<file path="src/rtl/sample_buffer_pkg.sv">
`default_nettype none
// ============================================================================
// Module      : sample_buffer_pkg
// Description : Shared layout constants and reader state encoding for the
//               multi-channel sample buffer. Both the capture writer and the
//               stream reader import this package so that the flat-buffer
//               layout (channel-major, oldest sample in the lowest byte) is
//               defined once.
// Revision    : 1.0 - initial release
// ============================================================================
package sample_buffer_pkg;

    localparam int         NUM_CHANNELS = 7;
    localparam int         SAMPLE_BITS  = 8;
    localparam int         DEPTH        = 10;
    localparam logic [7:0] HEADER_BYTE  = 8'hA5;
    localparam int         BUFFER_SIZE  = NUM_CHANNELS * DEPTH * SAMPLE_BITS;

    // Reader frame states
    typedef enum logic [1:0] {
        IDLE     = 2'd0,
        HEADER   = 2'd1,
        DATA     = 2'd2,
        CHECKSUM = 2'd3
    } reader_state_t;

    // Index width for a counter that must address n items (at least 1 bit)
    function automatic int idx_width(input int n);
        return (n > 1) ? $clog2(n) : 1;
    endfunction

endpackage
`default_nettype wire

</file>
<file path="src/rtl/sample_byte_mux.sv">
`default_nettype none
// ============================================================================
// Module      : sample_byte_mux
// Description : Combinational selector returning sample [ch_idx, smp_idx]
//               from the flat snapshot of the sample buffer.
// Ports       : snapshot - flat buffer, channel c at [c*DEPTH*SB +: DEPTH*SB]
//               ch_idx   - channel select
//               smp_idx  - sample select within the channel (0 = oldest)
//               sample   - selected sample (0 if the index is out of range)
// Revision    : 1.0 - initial release
// ============================================================================
module sample_byte_mux #(
    parameter int NUM_CHANNELS = sample_buffer_pkg::NUM_CHANNELS,
    parameter int SAMPLE_BITS  = sample_buffer_pkg::SAMPLE_BITS,
    parameter int DEPTH        = sample_buffer_pkg::DEPTH,
    parameter int CH_W         = sample_buffer_pkg::idx_width(NUM_CHANNELS),
    parameter int SMP_W        = sample_buffer_pkg::idx_width(DEPTH)
) (
    input  logic [NUM_CHANNELS*DEPTH*SAMPLE_BITS-1:0] snapshot,
    input  logic [CH_W-1:0]                           ch_idx,
    input  logic [SMP_W-1:0]                          smp_idx,
    output logic [SAMPLE_BITS-1:0]                    sample
);
    import sample_buffer_pkg::*;

    localparam int TOTAL = NUM_CHANNELS * DEPTH;
    localparam int IDX_W = idx_width(TOTAL);

    logic [SAMPLE_BITS-1:0] w_bytes [TOTAL];
    logic [IDX_W-1:0]       w_index;

    generate
        for (genvar i = 0; i < TOTAL; i++) begin : g_unpack
            assign w_bytes[i] = snapshot[i*SAMPLE_BITS +: SAMPLE_BITS];
        end
    endgenerate

    // Channel-major linear index: channel c starts at c*DEPTH
    assign w_index = IDX_W'(ch_idx) * IDX_W'(DEPTH) + IDX_W'(smp_idx);

    always_comb begin
        sample = '0;
        // Past-the-end indices appear transiently when the reader's advance
        // logic wraps after the final sample; those are never consumed.
        if (int'(w_index) < TOTAL) begin
            sample = w_bytes[w_index];
        end
    end

endmodule
`default_nettype wire

</file>
<file path="src/rtl/sample_stream_reader.sv">
`default_nettype none
// ============================================================================
// Module      : sample_stream_reader
// Description : Drain side of the multi-channel sample buffer. On start the
//               whole buffer is snapshotted and streamed as a framed byte
//               sequence over valid/ready: header byte, all samples
//               channel-major and oldest-first, then a mod-256 sum of the
//               sample bytes (flagged with out_last).
// Ports       : clk, reset    - clock, synchronous active-high reset
//               buf_data      - flat capture buffer
//               start         - frame request (pulse or level, ignored busy)
//               out_data      - current frame byte (registered)
//               out_valid     - out_data valid (registered)
//               out_ready     - sink accepts; transfer on valid & ready
//               out_last      - marks the checksum byte (registered)
//               busy          - frame in progress
//               done          - one-cycle pulse after the checksum transfer
//               frame_count   - completed frames, wraps at 256
// Revision    : 1.0 - initial release
// ============================================================================
module sample_stream_reader #(
    parameter int                                  NUM_CHANNELS = sample_buffer_pkg::NUM_CHANNELS,
    parameter int                                  SAMPLE_BITS  = sample_buffer_pkg::SAMPLE_BITS,
    parameter int                                  DEPTH        = sample_buffer_pkg::DEPTH,
    parameter logic [sample_buffer_pkg::SAMPLE_BITS-1:0] HEADER_BYTE = sample_buffer_pkg::HEADER_BYTE
) (
    input  logic                                   clk,
    input  logic                                   reset,
    input  logic [NUM_CHANNELS*DEPTH*SAMPLE_BITS-1:0] buf_data,
    input  logic                                   start,
    output logic [SAMPLE_BITS-1:0]                 out_data,
    output logic                                   out_valid,
    input  logic                                   out_ready,
    output logic                                   out_last,
    output logic                                   busy,
    output logic                                   done,
    output logic [7:0]                             frame_count
);
    import sample_buffer_pkg::*;

    localparam int CH_W  = idx_width(NUM_CHANNELS);
    localparam int SMP_W = idx_width(DEPTH);
    localparam int BUF_W = NUM_CHANNELS * DEPTH * SAMPLE_BITS;

    localparam logic [CH_W-1:0]  C_CH_LAST  = CH_W'(NUM_CHANNELS - 1);
    localparam logic [SMP_W-1:0] C_SMP_LAST = SMP_W'(DEPTH - 1);

    // ------------------------------------------------------------------
    // Registers
    // ------------------------------------------------------------------
    reader_state_t          r_state;
    logic [CH_W-1:0]        r_ch_idx;
    logic [SMP_W-1:0]       r_smp_idx;
    logic [SAMPLE_BITS-1:0] r_checksum;
    logic [BUF_W-1:0]       r_snapshot;
    logic [SAMPLE_BITS-1:0] r_out_data;
    logic                   r_out_valid;
    logic                   r_out_last;
    logic                   r_done;
    logic [7:0]             r_frame_count;

    // ------------------------------------------------------------------
    // Next-state values
    // ------------------------------------------------------------------
    reader_state_t          w_state_nxt;
    logic [CH_W-1:0]        w_ch_nxt;
    logic [SMP_W-1:0]       w_smp_nxt;
    logic [SAMPLE_BITS-1:0] w_checksum_nxt;
    logic [SAMPLE_BITS-1:0] w_out_data_nxt;
    logic                   w_out_valid_nxt;
    logic                   w_out_last_nxt;
    logic                   w_done_nxt;
    logic [7:0]             w_frame_count_nxt;
    logic                   w_capture;

    logic                   w_handshake;
    logic                   w_smp_last;
    logic                   w_ch_last;
    logic [CH_W-1:0]        w_sel_ch;
    logic [SMP_W-1:0]       w_sel_smp;
    logic [SAMPLE_BITS-1:0] w_mux_byte;

    assign w_handshake = r_out_valid & out_ready;
    assign w_smp_last  = (r_smp_idx == C_SMP_LAST);
    assign w_ch_last   = (r_ch_idx == C_CH_LAST);

    // Index of the byte to present after the current handshake. Out_data is
    // registered, so the mux looks one position ahead: (0,0) while the header
    // is showing, otherwise the successor of the current DATA position.
    always_comb begin
        w_sel_ch  = '0;
        w_sel_smp = '0;
        if (r_state == DATA) begin
            if (w_smp_last) begin
                w_sel_smp = '0;
                w_sel_ch  = r_ch_idx + 1'b1;
            end else begin
                w_sel_smp = r_smp_idx + 1'b1;
                w_sel_ch  = r_ch_idx;
            end
        end
    end

    sample_byte_mux #(
        .NUM_CHANNELS (NUM_CHANNELS),
        .SAMPLE_BITS  (SAMPLE_BITS),
        .DEPTH        (DEPTH),
        .CH_W         (CH_W),
        .SMP_W        (SMP_W)
    ) u_byte_mux (
        .snapshot (r_snapshot),
        .ch_idx   (w_sel_ch),
        .smp_idx  (w_sel_smp),
        .sample   (w_mux_byte)
    );

    // ------------------------------------------------------------------
    // Next-state / output logic
    // ------------------------------------------------------------------
    always_comb begin
        w_state_nxt       = r_state;
        w_ch_nxt          = r_ch_idx;
        w_smp_nxt         = r_smp_idx;
        w_checksum_nxt    = r_checksum;
        w_out_data_nxt    = r_out_data;
        w_out_valid_nxt   = r_out_valid;
        w_out_last_nxt    = r_out_last;
        w_done_nxt        = 1'b0;
        w_frame_count_nxt = r_frame_count;
        w_capture         = 1'b0;

        case (r_state)
            IDLE: begin
                if (start) begin
                    w_state_nxt     = HEADER;
                    w_capture       = 1'b1;
                    w_checksum_nxt  = '0;
                    w_ch_nxt        = '0;
                    w_smp_nxt       = '0;
                    w_out_data_nxt  = HEADER_BYTE;
                    w_out_valid_nxt = 1'b1;
                    w_out_last_nxt  = 1'b0;
                end
            end

            HEADER: begin
                if (w_handshake) begin
                    w_state_nxt    = DATA;
                    w_ch_nxt       = '0;
                    w_smp_nxt      = '0;
                    w_out_data_nxt = w_mux_byte;
                end
            end

            DATA: begin
                if (w_handshake) begin
                    // The byte currently held in out_data is being consumed
                    w_checksum_nxt = r_checksum + r_out_data;
                    if (w_ch_last && w_smp_last) begin
                        w_state_nxt    = CHECKSUM;
                        w_out_data_nxt = r_checksum + r_out_data;
                        w_out_last_nxt = 1'b1;
                    end else begin
                        w_ch_nxt       = w_sel_ch;
                        w_smp_nxt      = w_sel_smp;
                        w_out_data_nxt = w_mux_byte;
                    end
                end
            end

            CHECKSUM: begin
                if (w_handshake) begin
                    w_state_nxt       = IDLE;
                    w_ch_nxt          = '0;
                    w_smp_nxt         = '0;
                    w_out_data_nxt    = '0;
                    w_out_valid_nxt   = 1'b0;
                    w_out_last_nxt    = 1'b0;
                    w_done_nxt        = 1'b1;
                    w_frame_count_nxt = r_frame_count + 8'd1;
                end
            end

            default: begin
                w_state_nxt = IDLE;
            end
        endcase
    end

    // ------------------------------------------------------------------
    // State register
    // ------------------------------------------------------------------
    always_ff @(posedge clk) begin
        if (reset) begin
            r_state       <= IDLE;
            r_ch_idx      <= '0;
            r_smp_idx     <= '0;
            r_checksum    <= '0;
            r_snapshot    <= '0;
            r_out_data    <= '0;
            r_out_valid   <= 1'b0;
            r_out_last    <= 1'b0;
            r_done        <= 1'b0;
            r_frame_count <= 8'd0;
        end else begin
            r_state       <= w_state_nxt;
            r_ch_idx      <= w_ch_nxt;
            r_smp_idx     <= w_smp_nxt;
            r_checksum    <= w_checksum_nxt;
            r_out_data    <= w_out_data_nxt;
            r_out_valid   <= w_out_valid_nxt;
            r_out_last    <= w_out_last_nxt;
            r_done        <= w_done_nxt;
            r_frame_count <= w_frame_count_nxt;
            if (w_capture) begin
                r_snapshot <= buf_data;
            end
        end
    end

    assign out_data    = r_out_data;
    assign out_valid   = r_out_valid;
    assign out_last    = r_out_last;
    assign busy        = (r_state != IDLE);
    assign done        = r_done;
    assign frame_count = r_frame_count;

endmodule
`default_nettype wire

</file>
<file path="config.mk">
export PLATFORM = ihp-sg13g2
export DESIGN_NAME = sample_stream_reader
export DESIGN_NICKNAME = d
export VERILOG_FILES = /design/src/rtl/sample_buffer_pkg.sv /design/src/rtl/sample_byte_mux.sv /design/src/rtl/sample_stream_reader.sv
export SDC_FILE = /design/constraint.sdc
export NUM_CORES = 1
export LEC_CHECK = 0
export ABC_AREA = 1
export BUFFER_PORTS_ARGS = -buffer_cell sg13g2_buf_2
export CAP_MARGIN = 20
export CORE_MARGIN = 22
export CORE_UTILIZATION = 45
export DETAILED_ROUTE_END_ITERATION = 16
export GPL_ROUTABILITY_DRIVEN = 0
export PLACE_DENSITY = 0.7
export SLEW_MARGIN = 20
export SYNTH_ARGS = -nofsm -noshare
export SYNTH_HDL_FRONTEND = slang
export SYNTH_HIERARCHICAL = 1
export SYNTH_SLANG_ARGS = --single-unit
</file>
<file path="constraint.sdc">
create_clock -name clk -period 5.55 [get_ports clk]
set_input_delay 0.8325 -clock clk [delete_from_list [all_inputs] [get_ports clk]]
set_output_delay 0.8325 -clock clk [all_outputs]
set_load 0.02 [all_outputs]
</file>
==> results of run 1 <==
[per-stage QoR]
| step | total power [µW] | cell area [µm²] | hold WS [ns] | setup WS [ns] | cells |
|---|---|---|---|---|---|
| floorplan | 7712 | 63220 | 0.2969 | 3.168 | 5003 |
| global placement | 8351 | 69110 | 0.2778 | 1.950 | 5710 |
| detailed placement | 8380 | 69110 | 0.2856 | 1.870 | 5710 |
| CTS | 12250 | 73520 | 0.2939 | 1.835 | 5808 |
| global route | 12660 | 73520 | 0.3105 | 1.463 | 5808 |
| finish | 12240 | 73520 | 0.2880 | 1.815 | 5808 |
[placed cells by master (no fill, tap or decap), drive strengths merged]
| cell type | n |
|---|---|
| a22oi | 1 |
| o21ai | 707 |
| a21oi | 617 |
| xnor2 | 9 |
| dfrbpq | 596 |
| nor4 | 2 |
| nand2b | 4 |
| and3 | 1 |
| inv | 712 |
| xor2 | 10 |
| nand3b | 1 |
| nand3 | 69 |
| mux2 | 16 |
| tiehi | 596 |
| nor3 | 16 |
| buf | 1128 |
| nor2 | 35 |
| nor2b | 7 |
| nand2 | 1281 |
[power by group through the flow]
stage	registers [µW]	clock network (µW)	logic [µW]
6_report	6750	3870	1620
5_1_grt	6780	4050	1830
4_1_cts	6740	3890	1610
3_5_place_dp	6780	0	1600
3_3_place_gp	6770	0	1580
2_1_floorplan	6700	0	1010
[flip-flops by register name, indices dropped and copies added (netlist names)]
signal       flops
out_last         1
r_state          2
frame_count      8
out_valid        1
r_snapshot     560
r_ch_idx         3
out_data         8
done             1
r_smp_idx        4
r_checksum       8
[worst reg2reg max path, stage delays in order (launching register included)]
cell	delay [ns]
dfrbpq_1	0.21
inv_1	0.10
nor2_1	0.25
inv_1	0.23
buf_1	0.17
nor2_1	0.33
buf_1	0.30
buf_1	0.20
buf_1	0.19
buf_1	0.18
buf_1	0.17
buf_1	0.16
buf_1	0.15
nand2_1	0.07
o21ai_1	0.06
nand2_1	0.07
nand2_1	0.04
nand2_1	0.05
nand2_1	0.05
nand2_1	0.08
nand3_1	0.07
nand3_1	0.14
nand2_1	0.07
nand2_1	0.05
nand2_1	0.04
a21oi_1	0.07
a21oi_1	0.09
[how the worst min path moves through the flow]
stage / end / slack [ns] / cells after the start
finish: frame_count[7] / 0.29 / 1
detailed placement: frame_count[7] / 0.29 / 1
global placement: frame_count[7] / 0.28 / 1
CTS: frame_count[7] / 0.29 / 1
floorplan: r_smp_idx[3] / 0.30 / 2
global route: frame_count[7] / 0.31 / 1
[cells by family after synthesis]
family	Yosys count	synth area share
simple gates	1416	0.1788
compound gates	1325	0.2043
mux	16	0.004929
other cells	1	0.0001232
xor+xnor	19	0.004682
flops	596	0.4957
buf+inv	1035	0.1115
[layout make-up]
type	count	share of cell area
Tie cell	596	0.05883
Multi-Input combinational cell	2776	0.3146
Clock buffer	97	0.05984
Clock inverter	1	0.0001481
Sequential cell	596	0.3971
Inverter	711	0.05330
Timing Repair Buffer	1031	0.1162
[per-layer routing]
layer	routed length [µm]	vias to the layer above
Metal1	-	16526
Metal2	79120	14114
Metal3	72630	611
Metal4	5493	4
Metal5	15	-
==> impl_metrics.csv, run 1 <==
group,metric,value,unit
status,status,"finished, violations left",
status,violations,"fanout limit",
global_routing,gr-usage-metal2,0.2844,
critical_path,crit_type,"flop to flop",
floorplanning,die_area,164700,µm²
sta,finalCriticalPeriod,3.735,ns
floorplanning,std_cell_rows,95,
pwr,p_sw,2623,µW
clock_network,cts_max_level,4,
sta,fin_skew,0.01478,ns
floorplanning,coreArea,129800,µm²
synthesis,ys_ff_latch,596,
routing,vias,31255,
critical_path,path_depth,26,
critical_path,cp-startpoint,"r_state[1]",
synthesis,synth_area_leaders,"dfrbpq_1 50%, nand2_1 16%, o21ai_1 11%",
synthesis,syn_inst,4408,
run,maxCapViolCount,0,
clock_network,cts_buffer_depth,3,
critical_path,crit_top_cell,"nand2_1",
pwr,p_sw_frac,0.2143,
floorplanning,io_pins,584,
critical_path,critPathMaxFanout,8,
clock_network,root_buffer,"buf_16",
global_routing,grt_pass1_vias,31895,
routing,via_per_inst,5.381,
final_layout,antennaDiodeCount,0,
min_path,min-delay-start,"frame_count[7]",
synthesis,synth_top_cell_by_area,"dfrbpq_1",
clock_network,postCtsSetupBuffers,0,
synthesis,synth.most_common_cell,"nand2_1",
place,dpl.hpwl,131600,µm
global_routing,antenna_found_initial,0,
global_routing,grt_first_pass_wirelength,228500,µm
routing,drc,0,
synthesis,ys_warn_count,4,
clock_network,numCtsBuffers,92,
global_routing,grt_max_degree,17,
final_layout,fin_util,0.5665,
final_layout,fillers,7397,
global_routing,use_metal3,0.2025,
sta,drv_fanout,1,
floorplanning,taps,0,
routing,first_pass_iters,4,
critical_path,r2r_cells,26,
clock_network,clk_pin_slew,0.03,ns
sta,rsz0062_at_grt,"no",
global_routing,grtUsagemetal4,0.005458,
pwr,power.density,166.5,nW/µm²
global_routing,gr-total-overflow,0,
synthesis,synthTopCellsByCount,"1272 x nand2_1, 707 x o21ai_1, 702 x inv_1",
critical_path,slowest_delay,0.33,ns
place,numPortBuffers,583,
routing,ant_nets,0,
critical_path,crit_required,5.77,ns
critical_path,arrival,3.96,ns
final_layout,drive_gt1_frac,0.1221,
final_layout,final-seq-area,29200,µm²
critical_path,reg2reg_slack,1.81,ns
pwr,internal_power,9612,µW
critical_path,endpoint,"out_data[7]",
synthesis,synth.cell_area,58900,µm²
routing,drt-wirelength-per-cell,27.08,µm
critical_path,path_buf_inv,10,
pwr,power_frac_seq,0.551,
sta,slew_headroom,0.7893,
synthesis,synth_ff_type,"dfrbpq_1",
synthesis,synth_cell_types,30,
final_layout,multi_input_area,23130,µm²
synthesis,syn_avg_cell_area,13.36,µm²
synthesis,ys_seq_area_frac,0.4957,
pwr,p_leak,3.869,µW
floorplanning,dieWidth,405.8,µm
critical_path,r2r_start,"r_state[1]",
min_path,hp-class,"flop to flop",
pwr,pwr-share-comb,0.132,
routing,drt-initial-drc-count,1508,
sta,setup_tns,0,ns
clock_network,ctsHoldBuffers,0,
global_routing,grt_busiest_layer,"Metal2",
sta,tightest_slew,0.5283,ns
clock_network,postCtsResizedCells,0,
critical_path,cp_top_family,"buffers and inverters",
sta,finalSetupViolCount,0,
critical_path,rr_endpoint,"out_data[7]",
sta,finalCritPeriodShare,0.6730,
pwr,pwr-share-clk,0.317,
floorplanning,fp.dieH,405.8,µm
global_routing,grt_use_total,0.1211,
floorplanning,start_util,0.4538,
critical_path,crit_slowest_cell,"nor2_1",
final_layout,num-nets-final,6368,
clock_network,cts_tree,"built",
sta,report.final.slew_viol_count,0,
final_layout,syn2layout_area_growth,24.83,%
critical_path,cp-start-kind,"flop",
pwr,worst_ir_drop_vdd,5560,µV
routing,finalWirelength,157300,µm
critical_path,end_kind,"flop",
sta,clock.fmax,267.7,MHz
sta,finalHoldViolations,0,
clock_network,clk_latency,0.35,ns
clock_network,cts.sink_count,596,
synthesis,synth_top_area_frac,0.4957,
(Power assumes the default switching activity.)
==> run 2, diff against run 1 <==
- ABC_AREA: 1 -> 0
- PLACE_DENSITY: 0.7 -> 0.73
- clock period: 5.55 -> 3.2 ns (I/O delays scaled with it)
==> run 2 against run 1 <==
Compared with the run above: the flow still finishes with violations (fanout limit); hold slack better by 0.0081 ns; count of clock-buffer cells in the layout stayed put; clock power rose by 73%; die area decreased by 2.6%; critical path type unchanged; largest power group unchanged.
==> impl_metrics.csv, run 2 <==
group,metric,value,unit
floorplanning,coreArea,126600,µm²
sta,drv_fanout,1,
final_layout,max_flop_register,"r_snapshot",
final_layout,drive_gt1_frac,0.1583,
sta,finalCritPeriodShare,0.9499,
sta,fin_skew,0.007210,ns
routing,vias,28342,
sta,fin_ws,0.1602,ns
synthesis,synth.most_common_cell,"nand2_1",
clock_network,cts_buffer_depth,3,
synthesis,synth_area_leaders,"dfrbpq_1 51%, nand2_1 15%, a21oi_1 9.6%",
routing,drt-wirelength-per-cell,32.84,µm
critical_path,arrival,3.23,ns
pwr,worst_ir_drop_vdd,12320,µV
final_layout,num-nets-final,5341,
critical_path,critPathMaxFanout,5,
critical_path,crit_required,3.39,ns
pwr,p_leak,3.812,µW
clock_network,clk_pin_slew,0.03,ns
floorplanning,dieWidth,400.5,µm
global_routing,grtUsagemetal4,0.007023,
routing,first_pass_iters,5,
critical_path,end_kind,"flop",
sta,tightest_slew,0.4831,ns
synthesis,ys_warn_count,4,
sta,rsz0062_at_grt,"no",
global_routing,gr-usage-metal2,0.3028,
status,status,"finished, violations left",
final_layout,layout_commonest_cell,"nand2_1",
final_layout,post_layout_nonfiller_instances,4781,
clock_network,cts_max_level,4,
floorplanning,die_area,160400,µm²
routing,drc,0,
run,maxCapViolCount,0,
place,numPortBuffers,583,
clock_network,cts.sink_count,596,
clock_network,cts_tree,"built",
global_routing,grt_busiest_layer,"Metal2",
floorplanning,std_cell_rows,94,
global_routing,grt_first_pass_wirelength,224200,µm
global_routing,use_metal3,0.1979,
global_routing,antenna_found_initial,0,
critical_path,path_cells,"nand2_1 -> nor3_2 -> nand2_1 -> xor2_1 -> nor2_2 -> buf_2 -> buf_1 -> buf_1 -> nand2_1 -> nand4_1 -> a21oi_1 -> a22oi_1 -> o21ai_1 -> nand4_1 -> nand4_1 -> o21ai_1 -> a22oi_1 -> inv_1 -> a221oi_1",
final_layout,largest_reg_flops,560,
sta,finalHoldViolations,0,
global_routing,grt_pass1_vias,28753,
global_routing,gr-total-overflow,0,
floorplanning,start_util,0.4519,
min_path,hp-class,"flop to flop",
routing,finalWirelength,157000,µm
critical_path,crit_type,"flop to flop",
clock_network,root_buffer,"buf_16",
synthesis,ys_ff_latch,596,
synthesis,synth_ff_type,"dfrbpq_1",
synthesis,synth_top_cell_by_area,"dfrbpq_1",
synthesis,synth_cell_types,41,
sta,report.final.slew_viol_count,0,
clock_network,clk_latency,0.34,ns
routing,ant_nets,0,
final_layout,syn2layout_area_growth,24.97,%
synthesis,syn_inst,3383,
synthesis,syn_avg_cell_area,16.90,µm²
final_layout,final_cell_mix,"1176 x nand2_1, 622 x buf_2, 603 x a21oi_1",
critical_path,crit_slowest_cell,"a21oi_1",
global_routing,grt_max_degree,17,
synthesis,ys_seq_area_frac,0.5106,
pwr,power.density,265.2,nW/µm²
routing,via_per_inst,5.928,
synthesis,synth.cell_area,57180,µm²
critical_path,slowest_delay,0.33,ns
synthesis,synth_top_area_frac,0.5106,
status,violations,"fanout limit",
place,dpl.hpwl,132500,µm
sta,slew_headroom,0.8073,
floorplanning,taps,0,
clock_network,ctsHoldBuffers,0,
sta,finalSetupViolCount,0,
final_layout,antennaDiodeCount,0,
global_routing,grt_use_total,0.1244,
place,preCtsSetupSlack,-0.07984,ns
place,dp.cells,4671,
sta,clock.fmax,329.0,MHz
sta,finalCriticalPeriod,3.040,ns
floorplanning,fp.dieH,400.5,µm
critical_path,cp-start-kind,"flop",
floorplanning,io_pins,584,
routing,drt-initial-drc-count,1867,
sta,setup_tns,0,ns
synthesis,synthTopCellsByCount,"1176 x nand2_1, 604 x a21oi_1, 596 x dfrbpq_1",
clock_network,numCtsBuffers,92,
pwr,total_power,18950,µW
==> run 2: per-layer routing <==
metal,routed length (µm),vias to the layer above
Metal5,302,-
Metal2,79830,13154
Metal1,-,14320
Metal3,69470,846
Metal4,7427,22
==> run 2: path summary, 6_finish.rpt <==
| check | depth (start not counted) | from | slack (ns) | endpoint |
|---|---|---|---|---|
| worst max-delay path | 19 | r_smp_idx[3] | 0.16 | out_data[0] |
| worst min-delay path | 2 | r_snapshot[92] | 0.30 | r_snapshot[92] |
| worst min register to register | 2 | r_snapshot[92] | 0.30 | r_snapshot[92] |
| worst max register to register | 19 | r_smp_idx[3] | 0.16 | out_data[0] |
==> run 2: critical path: cells and delay by family (launching register included) <==
family	cells	cell delay, ns
AND/OR/NAND/NOR	8	1.23
AO/OA/AOI/OAI	6	1.02
XOR/XNOR	1	0.11
buffers and inverters	4	0.32
flip-flops	1	0.22
==> run 2: cells by family (layout without fill, tap and decap cells) <==
group / count (synthesis) / after routing / share of synthesized area
flip-flops: 596 / 596 / 0.5106
XOR/XNOR: 32 / 32 / 0.008123
AO/OA/AOI/OAI: 741 / 741 / 0.1227
other: 1 / 596 / 0.0001269
multiplexers: 177 / 177 / 0.09811
buffers and inverters: 346 / 1149 / 0.05848
AND/OR/NAND/NOR: 1490 / 1490 / 0.2018
==> run 2: final cells by class <==
type | count | area (µm²)
flip-flops and latches | 596 | 29200
repair buffers | 1020 | 8689
multi-input cells | 2440 | 24660
tie cells | 596 | 4326
clock inverters | 1 | 10.89
fillers | 6903 | 55090
inverters | 31 | 176.0
clock buffers | 97 | 4400
==> run 2: timing repair <==
item | CTS | global route
endpoints found under the setup margin | 4 | 8
pin swaps | 1 | 5
resized for setup | 0 | 14
setup buffers | 2 | 10
==> run 2: report_power, final <==
group | total, µW | internal, µW | switching, µW
registers | 10800 | 10600 | 188
clock network | 6700 | 4400 | 2290
logic | 1440 | 576 | 860
==> run 2: per-stage QoR <==
step / utilization / cell area [µm²] / hold slack, ns
final: 0.5647 / 71460 / 0.2961
after global routing: 0.5647 / 71460 / 0.2343
after CTS: 0.5638 / 71350 / 0.2298
after detailed placement: 0.5288 / 66920 / 0.2895
after global placement: 0.5288 / 66920 / 0.2852
after floorplan: - / 61500 / 0.2754
==> run 3, diff against run 2 <==
- CELL_PAD_IN_SITES_DETAIL_PLACEMENT: default -> 0
- CELL_PAD_IN_SITES_GLOBAL_PLACEMENT: default -> 1
- CORE_UTILIZATION: 45 -> 41
- PLACE_DENSITY: 0.73 -> 0.81
==> run 3 against run 2 <==
Compared with the run above: the flow still finishes with violations (fanout limit); via count shrank 3.0%; combinational power is essentially flat; sequential share of layout area is essentially flat; critical path type unchanged.
==> impl_metrics.csv, run 3 (synthesized netlist as in run 2, its figures left out) <==
group,metric,value,unit
final_layout,fin_util,0.5171,
global_routing,gr-total-overflow,0,
clock_network,numCtsBuffers,92,
clock_network,ctsHoldBuffers,0,
pwr,p_sw,3350,µW
pwr,internal_power,15610,µW
critical_path,cp-start-kind,"flop",
global_routing,grt_use_total,0.1162,
critical_path,crit_required,3.41,ns
floorplanning,coreArea,138200,µm²
final_layout,max_flop_register,"r_snapshot",
clock_network,root_buffer,"buf_16",
routing,drc,0,
final_layout,antennaDiodeCount,0,
floorplanning,die_area,174300,µm²
final_layout,fillers,7830,
clock_network,cts_tree,"built",
pwr,power.density,265.4,nW/µm²
floorplanning,start_util,0.4139,
run,maxCapViolCount,0,
critical_path,crit_slowest_cell,"buf_1",
final_layout,final_cell_mix,"1176 x nand2_1, 608 x buf_2, 604 x a21oi_1",
critical_path,slowest_delay,0.27,ns
floorplanning,dieWidth,417.5,µm
floorplanning,std_cell_rows,98,
status,status,"finished, violations left",
clock_network,cts.sink_count,596,
sta,fin_skew,0.04187,ns
sta,fin_hold_ws,0.2845,ns
final_layout,num-nets-final,5335,
pwr,pwr-share-comb,0.076,
pwr,pwr-share-clk,0.354,
clock_network,clk_pin_slew,0.03,ns
critical_path,path_cells,"nand2_1 -> nor3_2 -> nand2_1 -> xor2_1 -> nor2_1 -> xnor2_1 -> xnor2_1 -> buf_1 -> buf_1 -> mux4_1 -> mux4_1 -> a22oi_1 -> nand3_1 -> mux2_1 -> a221oi_1 -> nor3_1",
final_layout,final-seq-area,29200,µm²
place,dpl.hpwl,134600,µm
pwr,p_leak,4.541,µW
pwr,total_power,18960,µW
sta,finalHoldViolations,0,
final_layout,final_area,71440,µm²
sta,finalCritPeriodShare,0.9298,
routing,first_pass_iters,4,
pwr,worst_ir_drop_vdd,9975,µV
sta,clock.fmax,336.1,MHz
sta,tightest_slew,0.4718,ns
sta,finalSetupViolCount,0,
place,place_area,66970,µm²
final_layout,drive_gt1_frac,0.1564,
routing,finalWirelength,159100,µm
clock_network,clk_latency,0.37,ns
critical_path,reg2reg_slack,0.22,ns
final_layout,largest_reg_flops,560,
sta,finalCriticalPeriod,2.975,ns
global_routing,grt_pass1_vias,28701,
status,violations,"fanout limit",
floorplanning,taps,0,
critical_path,arrival,3.19,ns
routing,drt-wirelength-per-cell,33.31,µm
final_layout,multi_input_area,24660,µm²
critical_path,cp_top_family,"simple AND/OR/NAND/NOR gates",
final_layout,layout_commonest_cell,"nand2_1",
place,numPortBuffers,583,
critical_path,critPathMaxFanout,8,
critical_path,path_buf_inv,2,
routing,ant_nets,0,
critical_path,end_kind,"flop",
sta,slew_headroom,0.8118,
sta,drv_fanout,1,
floorplanning,io_pins,584,
floorplanning,fp.dieH,417.5,µm
global_routing,antenna_found_initial,2,
pwr,power_frac_seq,0.570,
critical_path,crit_type,"flop to flop",
sta,setup_tns,0,ns
sta,report.final.slew_viol_count,0,
routing,drt-initial-drc-count,1448,
global_routing,grt_first_pass_wirelength,225500,µm
global_routing,grt_max_degree,17,
routing,via_per_inst,5.758,
clock_network,cts_max_level,4,
min_path,hp-class,"primary input to flop",
pwr,p_sw_frac,0.1767,
final_layout,syn2layout_area_growth,24.93,%
clock_network,cts_buffer_depth,3,
routing,vias,27494,
[run 3: cell count changes in the layout (fill, tap and decap cells not counted)]
cell	previous run	this run
dfrbpq_2	1	0
nor2b_2	2	1
a21oi_1	603	604
dfrbpq_1	595	596
buf_2	622	608
buf_1	385	387
nor2_2	4	5
nor2b_1	12	13
buf_8	7	8
buf_4	6	11
nor2_1	62	61
a21oi_2	4	3
[run 3: power by group through the flow]
stage | sequential, µW | clock [µW] | combinational, µW
after floorplan | 10800 | 0 | 831
after global placement | 10900 | 0 | 1410
after detailed placement | 10900 | 0 | 1430
after CTS | 10800 | 6740 | 1440
after global routing | 10800 | 7020 | 1610
final | 10800 | 6710 | 1440
[run 3: routing by layer]
| layer | routed length (µm) | GRT usage |
|---|---|---|
| Metal5 | 20 | 0 |
| Metal3 | 72020 | 0.1907 |
| Metal2 | 82440 | 0.2798 |
| Metal4 | 4587 | 0.003075 |
[run 3: metrics by stage]
step | worst slack (ns) | instances
after floorplan | 0.6810 | 3978
after CTS | 0.1251 | 4772
after global routing | -0.01133 | 4775
after global placement | 0.2276 | 4674
final | 0.2248 | 4775
after detailed placement | 0.1461 | 4674
[run 3: area by class of cell]
cell class | count | share of cell area
Tie cell | 596 | 0.06055
Clock inverter | 1 | 0.0001524
Clock buffer | 97 | 0.06159
Inverter | 31 | 0.002464
Timing Repair Buffer | 1014 | 0.1214
Multi-Input combinational cell | 2440 | 0.3451
Sequential cell | 596 | 0.4087
[run 3: final timing paths]
path,start,to,cells past startpoint
worst max-delay path,r_smp_idx[0],out_data[1],16
worst min-delay path,buf_data[253],r_snapshot[253],3
worst max register to register,r_smp_idx[0],out_data[1],16
worst min register to register,r_snapshot[37],r_snapshot[37],2
[run 3: what timing repair did]
action,in CTS,in global routing
endpoints found under the setup margin,0,5
gates resized for setup,0,6
hold endpoints to repair,0,0
setup buffers,0,3
[run 3: tightest hold or removal path, cell delays in order]
cell and delay [ns]:
buf_2 0.06, nand2_1 0.03, a21oi_1 0.05
